## src/rtl/inst_fetch.sv

```systemverilog
// inst_fetch: instruction-fetch stage between the PC register and IF/ID.
//
// Issues one instruction-memory read at a time over a req/gnt + rvalid
// handshake and loads the returned word into the IF/ID register. Handles
// decode back-pressure (id_stall) and branch flush (br), and raises if_stall
// whenever a fetch is in flight so the PC can be frozen.
//
// Ports:
//   clk, rst          clock; synchronous active-high reset
//   pc, ce            fetch address and its valid from the PC register
//   br                branch taken: flushes the fetch and IF/ID
//   imem_req/addr     registered read request and address to memory
//   imem_gnt          memory accepts the request this cycle
//   imem_rvalid/rdata read response
//   id_stall          decode cannot accept a new instruction
//   if_stall          fetch busy; PC must hold
//   id_valid/pc/inst  IF/ID register contents
//   id_misalign       (INST_FETCH_MISALIGN_CHECK_EN only) IF/ID holds a
//                     misaligned-PC NOP instead of a real fetch
//
// Define INST_FETCH_MISALIGN_CHECK_EN to turn misaligned PCs into a NOP
// marked by id_misalign without touching memory.
module inst_fetch #(
    parameter logic [31:0] NOP_INST = 32'h0000_0000
) (
    input  logic        clk,
    input  logic        rst,
    input  logic [31:0] pc,
    input  logic        ce,
    input  logic        br,
    output logic        imem_req,
    output logic [31:0] imem_addr,
    input  logic        imem_gnt,
    input  logic        imem_rvalid,
    input  logic [31:0] imem_rdata,
    input  logic        id_stall,
    output logic        if_stall,
    output logic        id_valid,
    output logic [31:0] id_pc,
    output logic [31:0] id_inst
`ifdef INST_FETCH_MISALIGN_CHECK_EN
    ,
    output logic        id_misalign
`endif
);
    typedef enum logic [2:0] {IDLE, REQ, WAIT, DROP, HOLD} state_t;
    state_t      state_q, state_d;
    logic [31:0] addr_q, addr_d, buf_q, buf_d, id_pc_q, id_pc_d, id_inst_q, id_inst_d;
    logic        req_q, req_d, id_valid_q, id_valid_d;
    logic        misaligned, done;
    logic [31:0] done_inst;

`ifdef INST_FETCH_MISALIGN_CHECK_EN
    logic mis_q, mis_d, id_mis_q, id_mis_d;
    assign misaligned  = |pc[1:0];
    assign mis_d       = (state_q == IDLE && ce && !br) ? misaligned : mis_q;
    // Only a HOLD entered straight from IDLE can carry the misalign flag.
    assign id_mis_d    = br ? 1'b0 : id_stall ? id_mis_q : done && state_q == HOLD && mis_q;
    assign id_misalign = id_mis_q;
    always_ff @(posedge clk) begin
        if (rst) begin
            mis_q    <= 1'b0;
            id_mis_q <= 1'b0;
        end else begin
            mis_q    <= mis_d;
            id_mis_q <= id_mis_d;
        end
    end
`else
    assign misaligned = 1'b0;
`endif

    always_comb begin
        state_d = state_q;
        addr_d  = addr_q;
        buf_d   = buf_q;
        case (state_q)
            IDLE: if (ce && !br) begin
                addr_d  = pc;
                buf_d   = NOP_INST;
                state_d = misaligned ? HOLD : REQ;
            end
            REQ: begin
                if (imem_gnt) state_d = br ? DROP : WAIT;
                else if (br) state_d = IDLE;
            end
            WAIT: begin
                if (imem_rvalid) begin
                    buf_d   = imem_rdata;
                    state_d = (!br && id_stall) ? HOLD : IDLE;
                end else if (br) state_d = DROP;
            end
            DROP: if (imem_rvalid) state_d = IDLE;
            HOLD: if (br || !id_stall) state_d = IDLE;
            default: state_d = IDLE;
        endcase
        // A fetch retires into IF/ID only when neither flushed nor stalled.
        done       = !br && !id_stall && ((state_q == WAIT && imem_rvalid) || state_q == HOLD);
        done_inst  = (state_q == HOLD) ? buf_q : imem_rdata;
        id_valid_d = br ? 1'b0 : id_stall ? id_valid_q : done;
        id_inst_d  = br ? NOP_INST : id_stall ? id_inst_q : done ? done_inst : NOP_INST;
        id_pc_d    = done ? addr_q : id_pc_q;
        req_d      = state_d == REQ;
    end

    always_ff @(posedge clk) begin
        if (rst) begin
            state_q    <= IDLE;
            addr_q     <= 32'h0;
            buf_q      <= NOP_INST;
            req_q      <= 1'b0;
            id_valid_q <= 1'b0;
            id_pc_q    <= 32'h0;
            id_inst_q  <= NOP_INST;
        end else begin
            state_q    <= state_d;
            addr_q     <= addr_d;
            buf_q      <= buf_d;
            req_q      <= req_d;
            id_valid_q <= id_valid_d;
            id_pc_q    <= id_pc_d;
            id_inst_q  <= id_inst_d;
        end
    end

    assign imem_req  = req_q;
    assign imem_addr = addr_q;
    assign if_stall  = state_q != IDLE;
    assign id_valid  = id_valid_q;
    assign id_pc     = id_pc_q;
    assign id_inst   = id_inst_q;
endmodule

```

## config.mk

```make
export PLATFORM = asap7
export DESIGN_NAME = inst_fetch
export DESIGN_NICKNAME = d
export VERILOG_FILES = /design/src/rtl/inst_fetch.sv
export SDC_FILE = /design/constraint.sdc
export NUM_CORES = 1
export LEC_CHECK = 0
export BUFFER_PORTS_ARGS = -buffer_cell BUFx2_ASAP7_75t_R
export CAP_MARGIN = 20
export CELL_PAD_IN_SITES_DETAIL_PLACEMENT = 1
export CELL_PAD_IN_SITES_GLOBAL_PLACEMENT = 2
export CORE_MARGIN = 2.5
export CORE_UTILIZATION = 30
export CORNER = BC
export CTS_BUF_LIST = BUFx8_ASAP7_75t_R
export CTS_CLUSTER_SIZE = 40
export DETAILED_ROUTE_END_ITERATION = 16
export PLACE_DENSITY_LB_ADDON = 0.15
export SYNTH_ARGS = -nofsm -noshare
export SYNTH_HDL_FRONTEND = slang
export SYNTH_SLANG_ARGS = --single-unit
```

## constraint.sdc

```tcl
# times in ps, capacitances in fF
create_clock -name clk -period 230 [get_ports clk]
set_input_delay 46 -clock clk [delete_from_list [all_inputs] [get_ports clk]]
set_output_delay 46 -clock clk [all_outputs]
set_load 3 [all_outputs]
```

==> metrics.txt, run 1 <==
# TYPE chip_impl_metric gauge
chip_impl_metric{name="setup.reg_to_reg.worst_slack",unit="ps"} 20
chip_impl_info{name="worst_setup_end_kind",value="register"} 1
chip_impl_metric{name="cts_setup_buffers",unit=""} 0
chip_impl_info{name="timing.critical_path.slowest_stage_cell",value="DFFHQNx1_ASAP7_75t_R"} 1
chip_impl_metric{name="antenna-diode-count",unit=""} 0
chip_impl_info{name="worst_hold_path_type",value="input port to register"} 1
chip_impl_metric{name="grt_pass1_vias",unit=""} 6669
chip_impl_info{name="worstSetupStartpointType",value="register"} 1
chip_impl_info{name="status",value="finished clean"} 1
chip_impl_metric{name="wl_per_cell",unit="µm"} 2.68
chip_impl_metric{name="drtIter0Drc",unit=""} 161
chip_impl_metric{name="dp_hpwl",unit="mm"} 1.93
chip_impl_metric{name="gr-usage-m4",unit="%"} 3.65
chip_impl_metric{name="postRouteAntennaNets",unit=""} 0
chip_impl_metric{name="m3_length",unit="mm"} 1.15
chip_impl_metric{name="cts.reportedPaths.clkPinSlew",unit="ps"} 14
chip_impl_metric{name="finalWeightedCongestion",unit=""} 0.524
chip_impl_metric{name="finalCritPeriodShare",unit="%"} 91.3
chip_impl_metric{name="yosysSeqAreaShare",unit="%"} 42.9
chip_impl_metric{name="globalRouteTotalUtil",unit="%"} 6.19
chip_impl_metric{name="timing.fmax",unit="GHz"} 4.76
chip_impl_info{name="setup_repair_after_global_routing_missed_its_margin",value="false"} 1
chip_impl_metric{name="finalHoldViolCount",unit=""} 0
chip_impl_metric{name="clock_tree.htree_level_count",unit=""} 4
chip_impl_metric{name="final.setup.tns",unit="ps"} 0
chip_impl_metric{name="synth.lib_cells_used.distinct",unit=""} 25
chip_impl_metric{name="grtUsagem3",unit="%"} 11.5
chip_impl_metric{name="ioPinCount",unit=""} 170
chip_impl_metric{name="critPathBufInv",unit=""} 2
chip_impl_metric{name="leakagePower",unit="nW"} 63.7
chip_impl_metric{name="power.density_cell_area",unit="nW/µm²"} 18000
chip_impl_metric{name="rows",unit=""} 63
chip_impl_metric{name="detail_route.vias_per_cell",unit=""} 6.95
chip_impl_metric{name="synthesis.instances",unit=""} 692
chip_impl_info{name="cts_tree",value="built"} 1
chip_impl_metric{name="core_area",unit="µm²"} 294
chip_impl_metric{name="nets",unit=""} 906
chip_impl_metric{name="m2Wirelength",unit="mm"} 1.03
chip_impl_metric{name="placed_cells",unit=""} 942
chip_impl_metric{name="totalWireLength",unit="mm"} 2.61
chip_impl_metric{name="initial_core_utilization",unit="%"} 30.7
chip_impl_metric{name="cts.path.max_buffers",unit=""} 2
chip_impl_metric{name="slew_viol_final",unit=""} 0
chip_impl_metric{name="die_height",unit="µm"} 22.4
chip_impl_metric{name="synthesis.nets",unit=""} 763
chip_impl_metric{name="synth.avg_cell_area",unit="µm²"} 0.131
chip_impl_metric{name="cts_made_buffers",unit=""} 17
chip_impl_metric{name="ctsHoldBuffers",unit=""} 0
chip_impl_metric{name="wl_m4",unit="µm"} 265
chip_impl_metric{name="number_of_clock_sinks",unit=""} 133
chip_impl_metric{name="multi_input_gate_area_in_the_final_layout",unit="µm²"} 39.6
chip_impl_metric{name="area_growth",unit="%"} 19.4
chip_impl_metric{name="timing.final.crit_period",unit="ps"} 210
chip_impl_metric{name="die_area",unit="µm²"} 500
chip_impl_metric{name="slew_headroom",unit="%"} 67.0
chip_impl_info{name="cp_cell_sequence",value="INVx1 -> BUFx3 -> OR4x1 -> OA21x2 -> OAI22x1"} 1
chip_impl_metric{name="dr_total_vias",unit=""} 6774
chip_impl_metric{name="crit_path_max_incr_delay",unit="ps"} 53
chip_impl_metric{name="drv_cap",unit=""} 0
chip_impl_info{name="critPathTopFamily",value="buffers and inverters"} 1
chip_impl_metric{name="path_max_fanout",unit=""} 27
chip_impl_metric{name="grt_max_degree",unit=""} 61
chip_impl_metric{name="synthesis.area",unit="µm²"} 90.3
chip_impl_metric{name="placement.io_buffers",unit=""} 169
chip_impl_info{name="busiest_layer",value="M2"} 1
chip_impl_metric{name="drt_drc_violations_left",unit=""} 0
chip_impl_metric{name="tightest_slew",unit="ps"} 105
chip_impl_metric{name="regArea",unit="µm²"} 38.8
chip_impl_metric{name="cp_data_arrival_time",unit="ps"} 244
chip_impl_metric{name="final_layout_size_suffix_gt1_share",unit="%"} 39.0
chip_impl_metric{name="finClkSkew",unit="ps"} 3.32
chip_impl_metric{name="groute.layer.m2.usage",unit="%"} 12.6
chip_impl_info{name="root_buffer",value="BUFx8_ASAP7_75t_R"} 1
chip_impl_metric{name="number_of_warning_messages_in_the_yosys_log",unit=""} 1
chip_impl_metric{name="worstSkewPairLatency",unit="ps"} 48
chip_impl_metric{name="critical_path_required",unit="ps"} 264
chip_impl_metric{name="hold-worst-slack",unit="ps"} 16.7
chip_impl_metric{name="gr_ovfl_total",unit=""} 0
chip_impl_info{name="criticalPathCategory",value="register to register"} 1
chip_impl_metric{name="ir_worst_vdd",unit="V"} 0.00446
chip_impl_metric{name="final_setup_viols",unit=""} 0
chip_impl_metric{name="synth.ff_latch_count",unit=""} 133
chip_impl_metric{name="cts.repair.resized",unit=""} 0
chip_impl_metric{name="stdcell_count",unit=""} 974
chip_impl_metric{name="num-fill-cells",unit=""} 1746
chip_impl_metric{name="first_pass_iters",unit=""} 4
chip_impl_metric{name="die_w",unit="µm"} 22.4
chip_impl_metric{name="first_pass_grt_wire_length",unit="mm"} 3.88
==> registers in the layout (all words and copies together), names as in the netlist <==
register,cells
buf_q,32
id_inst,32
id_pc,32
imem_addr,32
state_q,3
id_valid,1
imem_req,1
==> through the flow <==
stage / area (µm²) / util (%) / total power, mW / setup WS (ps)
after global routing: 108 / 36.7 / 2.00 / 13.3
after floorplan: 90.3 / - / 1.12 / 43.7
after detailed placement: 103 / 35.1 / 1.19 / 24.8
final: 108 / 36.7 / 1.94 / 20.1
after global placement: 103 / 35.1 / 1.18 / 29.9
after CTS: 108 / 36.7 / 1.96 / 19.9
==> report_power, final <==
group	total, mW	switching [mW]	leakage, nW	internal (mW)
Clock	0.786	0.394	3.68	0.391
Sequential	0.924	0.0208	21.8	0.904
Combinational	0.231	0.133	38.2	0.0985
Total	1.94	0.548	63.7	1.39
==> layer usage <==
layer	part of all wire [%]	vias up
M7	0	-
M3	44	317
M1	-	2668
M2	39	3663
M6	0	0
M5	6.4	0
M4	10	126
==> Yosys cell counts (all sizes together) <==
cell type,number,area [µm²]
AND5,32,3.73
NAND2,33,2.89
INV,138,6.05
NAND3,1,0.292
OA211,64,7.46
OAI21,2,0.233
DFFHQN,133,38.8
OA21,32,3.27
AND3,4,0.365
AOI21,2,0.233
NOR2,34,2.97
AOI22,1,0.146
OR4,33,3.37
AND2,3,0.321
OAI22,34,4.96
AO21,35,3.06
BUF,72,5.92
OR3,6,0.525
XNOR2,1,0.160
AOI211,32,5.60
==> final cells by class <==
cell class | count | area share (%)
Timing Repair Buffer | 196 | 13.9
Clock buffer | 18 | 2.92
Multi-Input combinational cell | 349 | 36.7
Tap cell | 126 | 3.41
Sequential cell | 133 | 35.9
Clock inverter | 14 | 1.54
Inverter | 138 | 5.61
==> worst paths after layout <==
kind	from	endpoint	depth (start not counted)
max	state_q[0]$_SDFF_PP0_	id_inst[2]$_SDFFE_PP0N_	5
min	pc[22]	imem_addr[22]$_SDFFE_PP0P_	2
max reg2reg	state_q[0]$_SDFF_PP0_	id_inst[2]$_SDFFE_PP0N_	5
min reg2reg	id_inst[16]$_SDFFE_PP0N_	id_inst[16]$_SDFFE_PP0N_	1
==> layout by cell type (no fill, tap or decap) <==
cell,Yosys,final
OA21x2_ASAP7_75t_R,32,32
OAI21x1_ASAP7_75t_R,2,2
NOR2x1_ASAP7_75t_R,34,34
DFFHQNx1_ASAP7_75t_R,133,133
OAI22x1_ASAP7_75t_R,34,34
AND5x1_ASAP7_75t_R,32,32
XNOR2x2_ASAP7_75t_R,1,1
AO21x1_ASAP7_75t_R,35,35
AND2x2_ASAP7_75t_R,2,2
OA211x2_ASAP7_75t_R,64,64
OR4x1_ASAP7_75t_R,33,33
BUFx8_ASAP7_75t_R,0,18
NAND3x2_ASAP7_75t_R,1,1
AND3x2_ASAP7_75t_R,1,1
OR3x2_ASAP7_75t_R,0,1
AND2x4_ASAP7_75t_R,1,1
AND3x1_ASAP7_75t_R,3,3
INVx5_ASAP7_75t_R,0,6
BUFx2_ASAP7_75t_R,58,169
BUFx3_ASAP7_75t_R,6,22
AOI211x1_ASAP7_75t_R,32,32
INVx3_ASAP7_75t_R,0,3
BUFx6f_ASAP7_75t_R,8,5
AOI22x1_ASAP7_75t_R,1,1
INVx4_ASAP7_75t_R,0,1
NAND2x1_ASAP7_75t_R,33,33
INVx2_ASAP7_75t_R,1,2
AOI21x1_ASAP7_75t_R,2,2
INVx1_ASAP7_75t_R,137,138
OR3x1_ASAP7_75t_R,6,5
CKINVDCx5p33_ASAP7_75t_R,0,2
==> cell families after synthesis <==
logic type	after synthesis	share of synthesized area [%]
DFF	133	42.9
AOI/OAI and AO/OA	202	27.6
and+or+nand+nor	146	16.0
buffers and inverters	210	13.3
xor gates and xnor gates	1	0.178
Note: power is estimated with default switching activity, not from simulation.
==> run 2, diff against run 1 <==
--- a/config.mk
+++ b/config.mk
@@ -5,7 +5,6 @@
 export SDC_FILE = /design/constraint.sdc
 export NUM_CORES = 1
 export LEC_CHECK = 0
-export BUFFER_PORTS_ARGS = -buffer_cell BUFx2_ASAP7_75t_R
 export CAP_MARGIN = 20
 export CELL_PAD_IN_SITES_DETAIL_PLACEMENT = 1
 export CELL_PAD_IN_SITES_GLOBAL_PLACEMENT = 2
@@ -15,7 +14,8 @@
 export CTS_BUF_LIST = BUFx8_ASAP7_75t_R
 export CTS_CLUSTER_SIZE = 40
 export DETAILED_ROUTE_END_ITERATION = 16
-export PLACE_DENSITY_LB_ADDON = 0.15
+export DONT_BUFFER_PORTS = 1
+export PLACE_DENSITY = 0.67
 export SYNTH_ARGS = -nofsm -noshare
 export SYNTH_HDL_FRONTEND = slang
 export SYNTH_SLANG_ARGS = --single-unit
==> run 2 against run 1 <==
Cell area shrank 12%. Clock skew fell by 0.34 ps. Clock power is 1% lower. Non-clock buffer count shrank 170. Critical path type unchanged. Register-to-register slack got worse by 6 ps. Worst hold slack worse by 12 ps. Count of clock-buffer cells in the layout increased by 1. Fmax down 2.7%. Setup slack lost 5.8 ps. Combinational power down 29%. Global-route usage decreased by 0.34 points.
==> metrics.txt, run 2 (synthesis gave the netlist of run 1 again) <==
# TYPE chip_impl_metric gauge
chip_impl_info{name="status",value="finished clean"} 1
chip_impl_metric{name="drtIter0Drc",unit=""} 172
chip_impl_metric{name="antenna-diode-count",unit=""} 0
chip_impl_metric{name="nets",unit=""} 736
chip_impl_info{name="worst_hold_path_type",value="input port to register"} 1
chip_impl_info{name="timing.critical_path.slowest_stage_cell",value="DFFHQNx1_ASAP7_75t_R"} 1
chip_impl_info{name="final_common_cell",value="INVx1_ASAP7_75t_R"} 1
chip_impl_info{name="worst_setup_end_kind",value="register"} 1
chip_impl_metric{name="switching_power_share_of_the_total",unit="%"} 26.6
chip_impl_metric{name="first_pass_iters",unit=""} 4
chip_impl_metric{name="ioPinCount",unit=""} 170
chip_impl_metric{name="net_switching_power_of_the_design",unit="µW"} 497
chip_impl_metric{name="worstSkewPairLatency",unit="ps"} 48
chip_impl_metric{name="post_dp_cell_area",unit="µm²"} 90.4
chip_impl_metric{name="cts_made_buffers",unit=""} 17
chip_impl_info{name="cp_cell_sequence",value="INVx1 -> BUFx3 -> AND2x2 -> OAI21x1 -> BUFx3 -> AO21x1"} 1
chip_impl_metric{name="clock_tree.htree_level_count",unit=""} 4
chip_impl_metric{name="finClkSkew",unit="ps"} 2.98
chip_impl_metric{name="drt_drc_violations_left",unit=""} 0
chip_impl_metric{name="grt_pass1_vias",unit=""} 5923
chip_impl_metric{name="comb_power_share",unit="%"} 8.8
chip_impl_metric{name="dr_total_vias",unit=""} 6190
chip_impl_info{name="layout_common_cells",value="INVx1_ASAP7_75t_R, DFFHQNx1_ASAP7_75t_R, OA211x2_ASAP7_75t_R"} 1
chip_impl_metric{name="cts.reportedPaths.clkPinSlew",unit="ps"} 12
chip_impl_metric{name="die_area",unit="µm²"} 500
chip_impl_info{name="root_buffer",value="BUFx8_ASAP7_75t_R"} 1
chip_impl_metric{name="timing.fmax",unit="GHz"} 4.64
chip_impl_metric{name="slew_viol_final",unit=""} 0
chip_impl_metric{name="finalInstanceArea",unit="µm²"} 94.9
chip_impl_info{name="worstSetupStartpointType",value="register"} 1
chip_impl_metric{name="timing.final.crit_period",unit="ps"} 216
chip_impl_info{name="critPathMostFrequentCell",value="BUFx3_ASAP7_75t_R"} 1
chip_impl_metric{name="crit_path_max_incr_delay",unit="ps"} 60
chip_impl_info{name="startpoint_of_the_lowest_slack_register_to_register_path",value="state_q[1]$_SDFF_PP0_"} 1
chip_impl_metric{name="finalHoldViolCount",unit=""} 0
chip_impl_metric{name="core_area",unit="µm²"} 294
chip_impl_metric{name="initial_core_utilization",unit="%"} 30.7
chip_impl_metric{name="die_height",unit="µm"} 22.4
chip_impl_metric{name="postRouteAntennaNets",unit=""} 0
chip_impl_metric{name="leakagePower",unit="nW"} 53.9
chip_impl_metric{name="first_pass_grt_wire_length",unit="mm"} 3.64
chip_impl_metric{name="final.setup.tns",unit="ps"} 0
chip_impl_metric{name="die_w",unit="µm"} 22.4
chip_impl_metric{name="drv_cap",unit=""} 0
chip_impl_info{name="hold_start",value="br"} 1
chip_impl_metric{name="grt_max_degree",unit=""} 72
chip_impl_metric{name="seq_power_share",unit="%"} 49.6
chip_impl_metric{name="wl_per_cell",unit="µm"} 3.10
chip_impl_metric{name="slew_headroom",unit="%"} 61.9
chip_impl_metric{name="globalRouteTotalUtil",unit="%"} 5.85
chip_impl_metric{name="path_max_fanout",unit=""} 29
chip_impl_metric{name="finalCritPeriodShare",unit="%"} 93.8
chip_impl_metric{name="utilization",unit="%"} 32.3
chip_impl_metric{name="placement.io_buffers",unit=""} 0
chip_impl_metric{name="num-fill-cells",unit=""} 1583
chip_impl_metric{name="gr_ovfl_total",unit=""} 0
chip_impl_metric{name="cp_data_arrival_time",unit="ps"} 256
chip_impl_metric{name="tightest_slew",unit="ps"} 122
chip_impl_metric{name="ir_worst_vdd",unit="V"} 0.00519
chip_impl_metric{name="cts.path.max_buffers",unit=""} 2
chip_impl_metric{name="clock_power_share",unit="%"} 41.6
chip_impl_metric{name="area_growth",unit="%"} 5.02
chip_impl_metric{name="cts.repair.resized",unit=""} 0
chip_impl_metric{name="totalWireLength",unit="mm"} 2.49
chip_impl_metric{name="number_of_clock_sinks",unit=""} 133
chip_impl_metric{name="detail_route.vias_per_cell",unit=""} 7.70
chip_impl_metric{name="internal-power",unit="mW"} 1.37
chip_impl_info{name="criticalPathCategory",value="register to register"} 1
chip_impl_metric{name="final_setup_viols",unit=""} 0
chip_impl_metric{name="rows",unit=""} 63
chip_impl_info{name="cts_tree",value="built"} 1
chip_impl_info{name="setup_repair_after_global_routing_missed_its_margin",value="false"} 1
chip_impl_metric{name="dp_hpwl",unit="mm"} 1.81
chip_impl_metric{name="power.density_cell_area",unit="nW/µm²"} 19600
chip_impl_info{name="worstSetupStartpoint",value="state_q[1]$_SDFF_PP0_"} 1
chip_impl_metric{name="finalWeightedCongestion",unit=""} 0.526
chip_impl_metric{name="critical_path_required",unit="ps"} 270
chip_impl_metric{name="final_layout_size_suffix_gt1_share",unit="%"} 23.6
## run 2: layer usage
layer | global-route usage (%) | vias to the layer above | wire length [µm]
M1 | - | 2328 | -
M2 | 11.1 | 3388 | 905
M3 | 10.6 | 341 | 1080
M4 | 3.74 | 133 | 272
M5 | 3.53 | 0 | 236
M6 | 0 | 0 | 0
M7 | 0 | - | 0
## run 2: timing repair
| item | in CTS | in global routing |
|---|---|---|
| setup buffers | 0 | 0 |
| hold buffers | 0 | 2 |
| hold endpoints to repair | 0 | 2 |
## run 2: worst paths after layout
kind                              end  cells after the start  slack [ps]
max            buf_q[24]$_SDFFE_PP0P_                      6          14
min reg2reg  id_inst[11]$_SDFFE_PP0N_                      1          36
max reg2reg    buf_q[24]$_SDFFE_PP0P_                      6          14
min             state_q[0]$_SDFF_PP0_                      2           5
## run 2: area by class of cell
cell class | instances | area [µm²] | share of cell area [%]
Clock inverter | 13 | 1.02 | 1.08
Tap cell | 126 | 3.67 | 3.87
Timing Repair Buffer | 26 | 2.42 | 2.55
Sequential cell | 133 | 38.8 | 40.9
Clock buffer | 19 | 3.32 | 3.50
Multi-Input combinational cell | 349 | 39.6 | 41.7
Inverter | 138 | 6.05 | 6.38
## run 2: power groups by stage
| stage | registers [mW] | clock network, mW | logic, mW |
|---|---|---|---|
| 2_1_floorplan | 0.949 | 0 | 0.167 |
| 3_3_place_gp | 0.953 | 0 | 0.161 |
| 3_5_place_dp | 0.953 | 0 | 0.163 |
| 4_1_cts | 0.926 | 0.787 | 0.164 |
| 5_1_grt | 0.926 | 0.814 | 0.172 |
| 6_report | 0.925 | 0.775 | 0.164 |
## run 2: critical path, delay by kind of cell (launching register included)
family | cells | cell delay [ps]
flops | 1 | 60
simple gates | 1 | 26
compound gates | 2 | 28
buf+inv | 3 | 82
## run 2: through the flow
| step | instances | setup WS (ps) | total power [mW] | hold WS, ps |
|---|---|---|---|---|
| CTS | 802 | 19.5 | 1.88 | 1.07 |
| detailed placement | 770 | 15.2 | 1.12 | 35.3 |
| global route | 804 | 5.75 | 1.91 | 1.50 |
| global placement | 770 | 19.6 | 1.11 | 35.1 |
| floorplan | 692 | 43.7 | 1.12 | 34.3 |
| finish | 804 | 14.3 | 1.86 | 5.01 |
==> run 3, diff against run 2 <==
--- a/config.mk
+++ b/config.mk
@@ -5,6 +5,7 @@
 export SDC_FILE = /design/constraint.sdc
 export NUM_CORES = 1
 export LEC_CHECK = 0
+export ABC_AREA = 1
 export CAP_MARGIN = 20
 export CELL_PAD_IN_SITES_DETAIL_PLACEMENT = 1
 export CELL_PAD_IN_SITES_GLOBAL_PLACEMENT = 2
==> run 3 against run 2 <==
Cell count is 21% higher. Flip-flop and latch count stayed put. Register-to-register slack better by 5 ps. Via count is 4.7% higher.
==> metrics.txt, run 3 <==
# TYPE chip_impl_metric gauge
chip_impl_info{name="root_buffer",value="BUFx8_ASAP7_75t_R"} 1
chip_impl_metric{name="setup.reg_to_reg.worst_slack",unit="ps"} 19
chip_impl_metric{name="drt_drc_violations_left",unit=""} 0
chip_impl_metric{name="initial_core_utilization",unit="%"} 30.8
chip_impl_metric{name="synthAdderAreaFrac",unit="%"} 0
chip_impl_metric{name="critPathBufInv",unit=""} 1
chip_impl_metric{name="ioPinCount",unit=""} 170
chip_impl_metric{name="cts_made_buffers",unit=""} 17
chip_impl_metric{name="crit_path_max_incr_delay",unit="ps"} 62
chip_impl_metric{name="internal-power",unit="mW"} 1.43
chip_impl_metric{name="synthesis.instances",unit=""} 815
chip_impl_metric{name="final_layout_size_suffix_gt1_share",unit="%"} 18.6
chip_impl_metric{name="postRouteAntennaNets",unit=""} 0
chip_impl_metric{name="ir_worst_vdd",unit="V"} 0.00440
chip_impl_info{name="worstSetupStartpoint",value="state_q[1]$_SDFF_PP0_"} 1
chip_impl_info{name="hold_start",value="rst"} 1
chip_impl_metric{name="wl_per_cell",unit="µm"} 2.66
chip_impl_metric{name="finalHoldViolCount",unit=""} 0
chip_impl_info{name="synthMostInstantiatedCell",value="INVx1_ASAP7_75t_R"} 1
chip_impl_metric{name="die_area",unit="µm²"} 565
chip_impl_metric{name="core_area",unit="µm²"} 343
chip_impl_info{name="worst_setup_end_kind",value="register"} 1
chip_impl_info{name="worst_hold_path_type",value="input port to register"} 1
chip_impl_metric{name="clock_power_share",unit="%"} 42.5
chip_impl_metric{name="detail_route.vias_per_cell",unit=""} 6.65
chip_impl_metric{name="die_w",unit="µm"} 23.8
chip_impl_metric{name="cts.reportedPaths.clkPinSlew",unit="ps"} 13
chip_impl_info{name="timing.critical_path.slowest_stage_cell",value="DFFHQNx1_ASAP7_75t_R"} 1
chip_impl_metric{name="nets",unit=""} 898
chip_impl_metric{name="synth.ff_latch_count",unit=""} 133
chip_impl_metric{name="synthesis.area",unit="µm²"} 106
chip_impl_metric{name="final.setup.tns",unit="ps"} 0
chip_impl_info{name="layout_common_cells",value="INVx1_ASAP7_75t_R, DFFHQNx1_ASAP7_75t_R, NAND2x1_ASAP7_75t_R"} 1
chip_impl_info{name="synth.area.top_cells",value="DFFHQNx1_ASAP7_75t_R, NAND3x1_ASAP7_75t_R, NAND2x1_ASAP7_75t_R"} 1
chip_impl_metric{name="p_total",unit="mW"} 1.93
chip_impl_metric{name="synth.lib_cells_used.distinct",unit=""} 23
chip_impl_metric{name="cts_setup_buffers",unit=""} 0
chip_impl_metric{name="net_switching_power_of_the_design",unit="µW"} 497
chip_impl_info{name="critPathMostFrequentCell",value="NAND3x1_ASAP7_75t_R"} 1
chip_impl_metric{name="die_height",unit="µm"} 23.8
chip_impl_metric{name="worstSkewPairLatency",unit="ps"} 50
chip_impl_info{name="critPathTopFamily",value="flip-flops"} 1
chip_impl_metric{name="leakagePower",unit="nW"} 69.7
chip_impl_metric{name="number_of_clock_sinks",unit=""} 133
chip_impl_metric{name="antenna-diode-count",unit=""} 0
chip_impl_metric{name="grt_pass1_vias",unit=""} 6279
chip_impl_metric{name="grt_max_degree",unit=""} 99
chip_impl_info{name="startpoint_of_the_lowest_slack_register_to_register_path",value="state_q[1]$_SDFF_PP0_"} 1
chip_impl_metric{name="timing.final.crit_period",unit="ps"} 211
chip_impl_metric{name="gr_ovfl_total",unit=""} 0
chip_impl_info{name="dominant_combinational_cell_family_by_area_after_synthesis",value="compound AO/OA/AOI/OAI gates"} 1
chip_impl_metric{name="finClkSkew",unit="ps"} 3.88
chip_impl_metric{name="synth_largest_type_area_fraction",unit="%"} 36.7
chip_impl_metric{name="finalCritPeriodShare",unit="%"} 91.8
chip_impl_metric{name="path_max_fanout",unit=""} 21
chip_impl_info{name="cp_cell_sequence",value="NAND3x1 -> OAI21x1 -> BUFx6f -> NAND3x1 -> AOI21x1"} 1
chip_impl_metric{name="clock_tree.htree_level_count",unit=""} 4
chip_impl_metric{name="ys_async_sr_fraction",unit="%"} 0
chip_impl_metric{name="slew_viol_final",unit=""} 0
chip_impl_metric{name="switching_power_share_of_the_total",unit="%"} 25.8
chip_impl_info{name="criticalPathCategory",value="register to register"} 1
chip_impl_metric{name="totalWireLength",unit="mm"} 2.59
chip_impl_metric{name="number_of_warning_messages_in_the_yosys_log",unit=""} 1
chip_impl_metric{name="placement.io_buffers",unit=""} 0
chip_impl_metric{name="comb_power_share",unit="%"} 10.1
chip_impl_metric{name="seq_power_share",unit="%"} 47.4
chip_impl_metric{name="synth_xor_xnor_area_share",unit="%"} 0.152
chip_impl_metric{name="synth.avg_cell_area",unit="µm²"} 0.130
chip_impl_metric{name="cts.path.max_buffers",unit=""} 2
chip_impl_info{name="synthTopCellsByCount",value="INVx1_ASAP7_75t_R, DFFHQNx1_ASAP7_75t_R, NAND2x1_ASAP7_75t_R"} 1
chip_impl_metric{name="globalRouteTotalUtil",unit="%"} 5.60
chip_impl_info{name="synth_top_flop_cell",value="DFFHQNx1_ASAP7_75t_R"} 1
chip_impl_metric{name="rows",unit=""} 68
chip_impl_info{name="cts_tree",value="built"} 1
chip_impl_metric{name="critical_path_required",unit="ps"} 273
chip_impl_metric{name="drv_cap",unit=""} 0
chip_impl_metric{name="first_pass_iters",unit=""} 4
chip_impl_metric{name="first_pass_grt_wire_length",unit="mm"} 3.80
chip_impl_metric{name="finalWeightedCongestion",unit=""} 0.527
chip_impl_metric{name="area_growth",unit="%"} 7.61
chip_impl_metric{name="final_setup_viols",unit=""} 0
chip_impl_metric{name="synth_compound_gate_area_share",unit="%"} 26.0
chip_impl_info{name="worstSetupStartpointType",value="register"} 1
chip_impl_metric{name="drtIter0Drc",unit=""} 94
chip_impl_metric{name="power.density_cell_area",unit="nW/µm²"} 16900
chip_impl_info{name="final_common_cell",value="INVx1_ASAP7_75t_R"} 1
chip_impl_info{name="yosysTopAreaCell",value="DFFHQNx1_ASAP7_75t_R"} 1
chip_impl_metric{name="cp_data_arrival_time",unit="ps"} 254
chip_impl_metric{name="synthesis.nets",unit=""} 886
chip_impl_metric{name="slew_headroom",unit="%"} 45.1
chip_impl_info{name="setup_repair_after_global_routing_missed_its_margin",value="false"} 1
chip_impl_metric{name="timing.fmax",unit="GHz"} 4.74
chip_impl_metric{name="dr_total_vias",unit=""} 6480
chip_impl_metric{name="yosysSeqAreaShare",unit="%"} 36.7
chip_impl_info{name="status",value="finished clean"} 1
chip_impl_metric{name="dp_hpwl",unit="mm"} 1.88
chip_impl_metric{name="synth-simple-area-share",unit="%"} 25.5
chip_impl_metric{name="tightest_slew",unit="ps"} 176
-- run 3: cell types whose count changed after synthesis, moves of 32 or more --
cell / delta
AND5x1_ASAP7_75t_R: -32
AOI21x1_ASAP7_75t_R: +64
NAND2x1_ASAP7_75t_R: +78
NAND3x1_ASAP7_75t_R: +68
OA211x2_ASAP7_75t_R: -64
OAI21x1_ASAP7_75t_R: +65
OAI22x1_ASAP7_75t_R: -34
OR4x1_ASAP7_75t_R: -33
-- run 3: area by class of cell --
type                       instances  area (µm²)
tap                              136        3.97
inverter                         139        6.14
sequential                       133        38.8
clock buffer                      23        4.02
fill                            1896         229
multi-input combinational        478        54.6
timing repair buffer              58        5.60
clock inverter                     8       0.569
-- run 3: per-stage QoR --
step	hold slack, ps	area (µm²)	worst slack, ps	cells	util [%]
2_1_floorplan	34.2	106	62.4	815	-
3_3_place_gp	35.5	107	30.0	908	31.0
3_5_place_dp	35.6	107	24.4	908	31.0
4_1_cts	0.598	114	20.0	975	33.2
5_1_grt	4.95	114	12.4	975	33.2
6_report	7.04	114	18.9	975	33.2
-- run 3: logic make-up after synthesis --
family / Yosys count
xor+xnor: 1
flops: 133
simple gates: 246
buf+inv: 204
compound gates: 231
-- run 3: power by group through the flow --
stage               Combinational (mW)  Sequential [mW]  Clock (mW)
detailed placement               0.181            0.940           0
global placement                 0.181            0.940           0
finish                           0.195            0.913       0.818
CTS                              0.198            0.913       0.842
global route                     0.206            0.913       0.869
floorplan                        0.189            0.937           0
-- run 3: what timing repair did --
action | in CTS | in global routing
gates resized for setup | 0 | 2
setup endpoints to repair | 0 | 22
hold endpoints to repair | 34 | 0
hold buffers | 36 | 0
-- run 3: final timing paths --
| kind | endpoint | depth (start not counted) |
|---|---|---|
| setup / recovery | id_pc[28]$_SDFFE_PP0P_ | 5 |
| hold / removal | id_pc[14]$_SDFFE_PP0P_ | 2 |
| setup reg to reg | id_pc[28]$_SDFFE_PP0P_ | 5 |
| hold reg to reg | id_valid$_SDFFE_PP0N_ | 1 |
-- run 3: per-layer routing --
layer  track usage [%]  up-vias  wire [µm]
M2                10.9     3442        961
M7                   0        -          0
M1                   -     2610          -
M3                10.1      297       1110
M5                2.93        0        223
M4                3.87      131        304
M6                   0        0          0
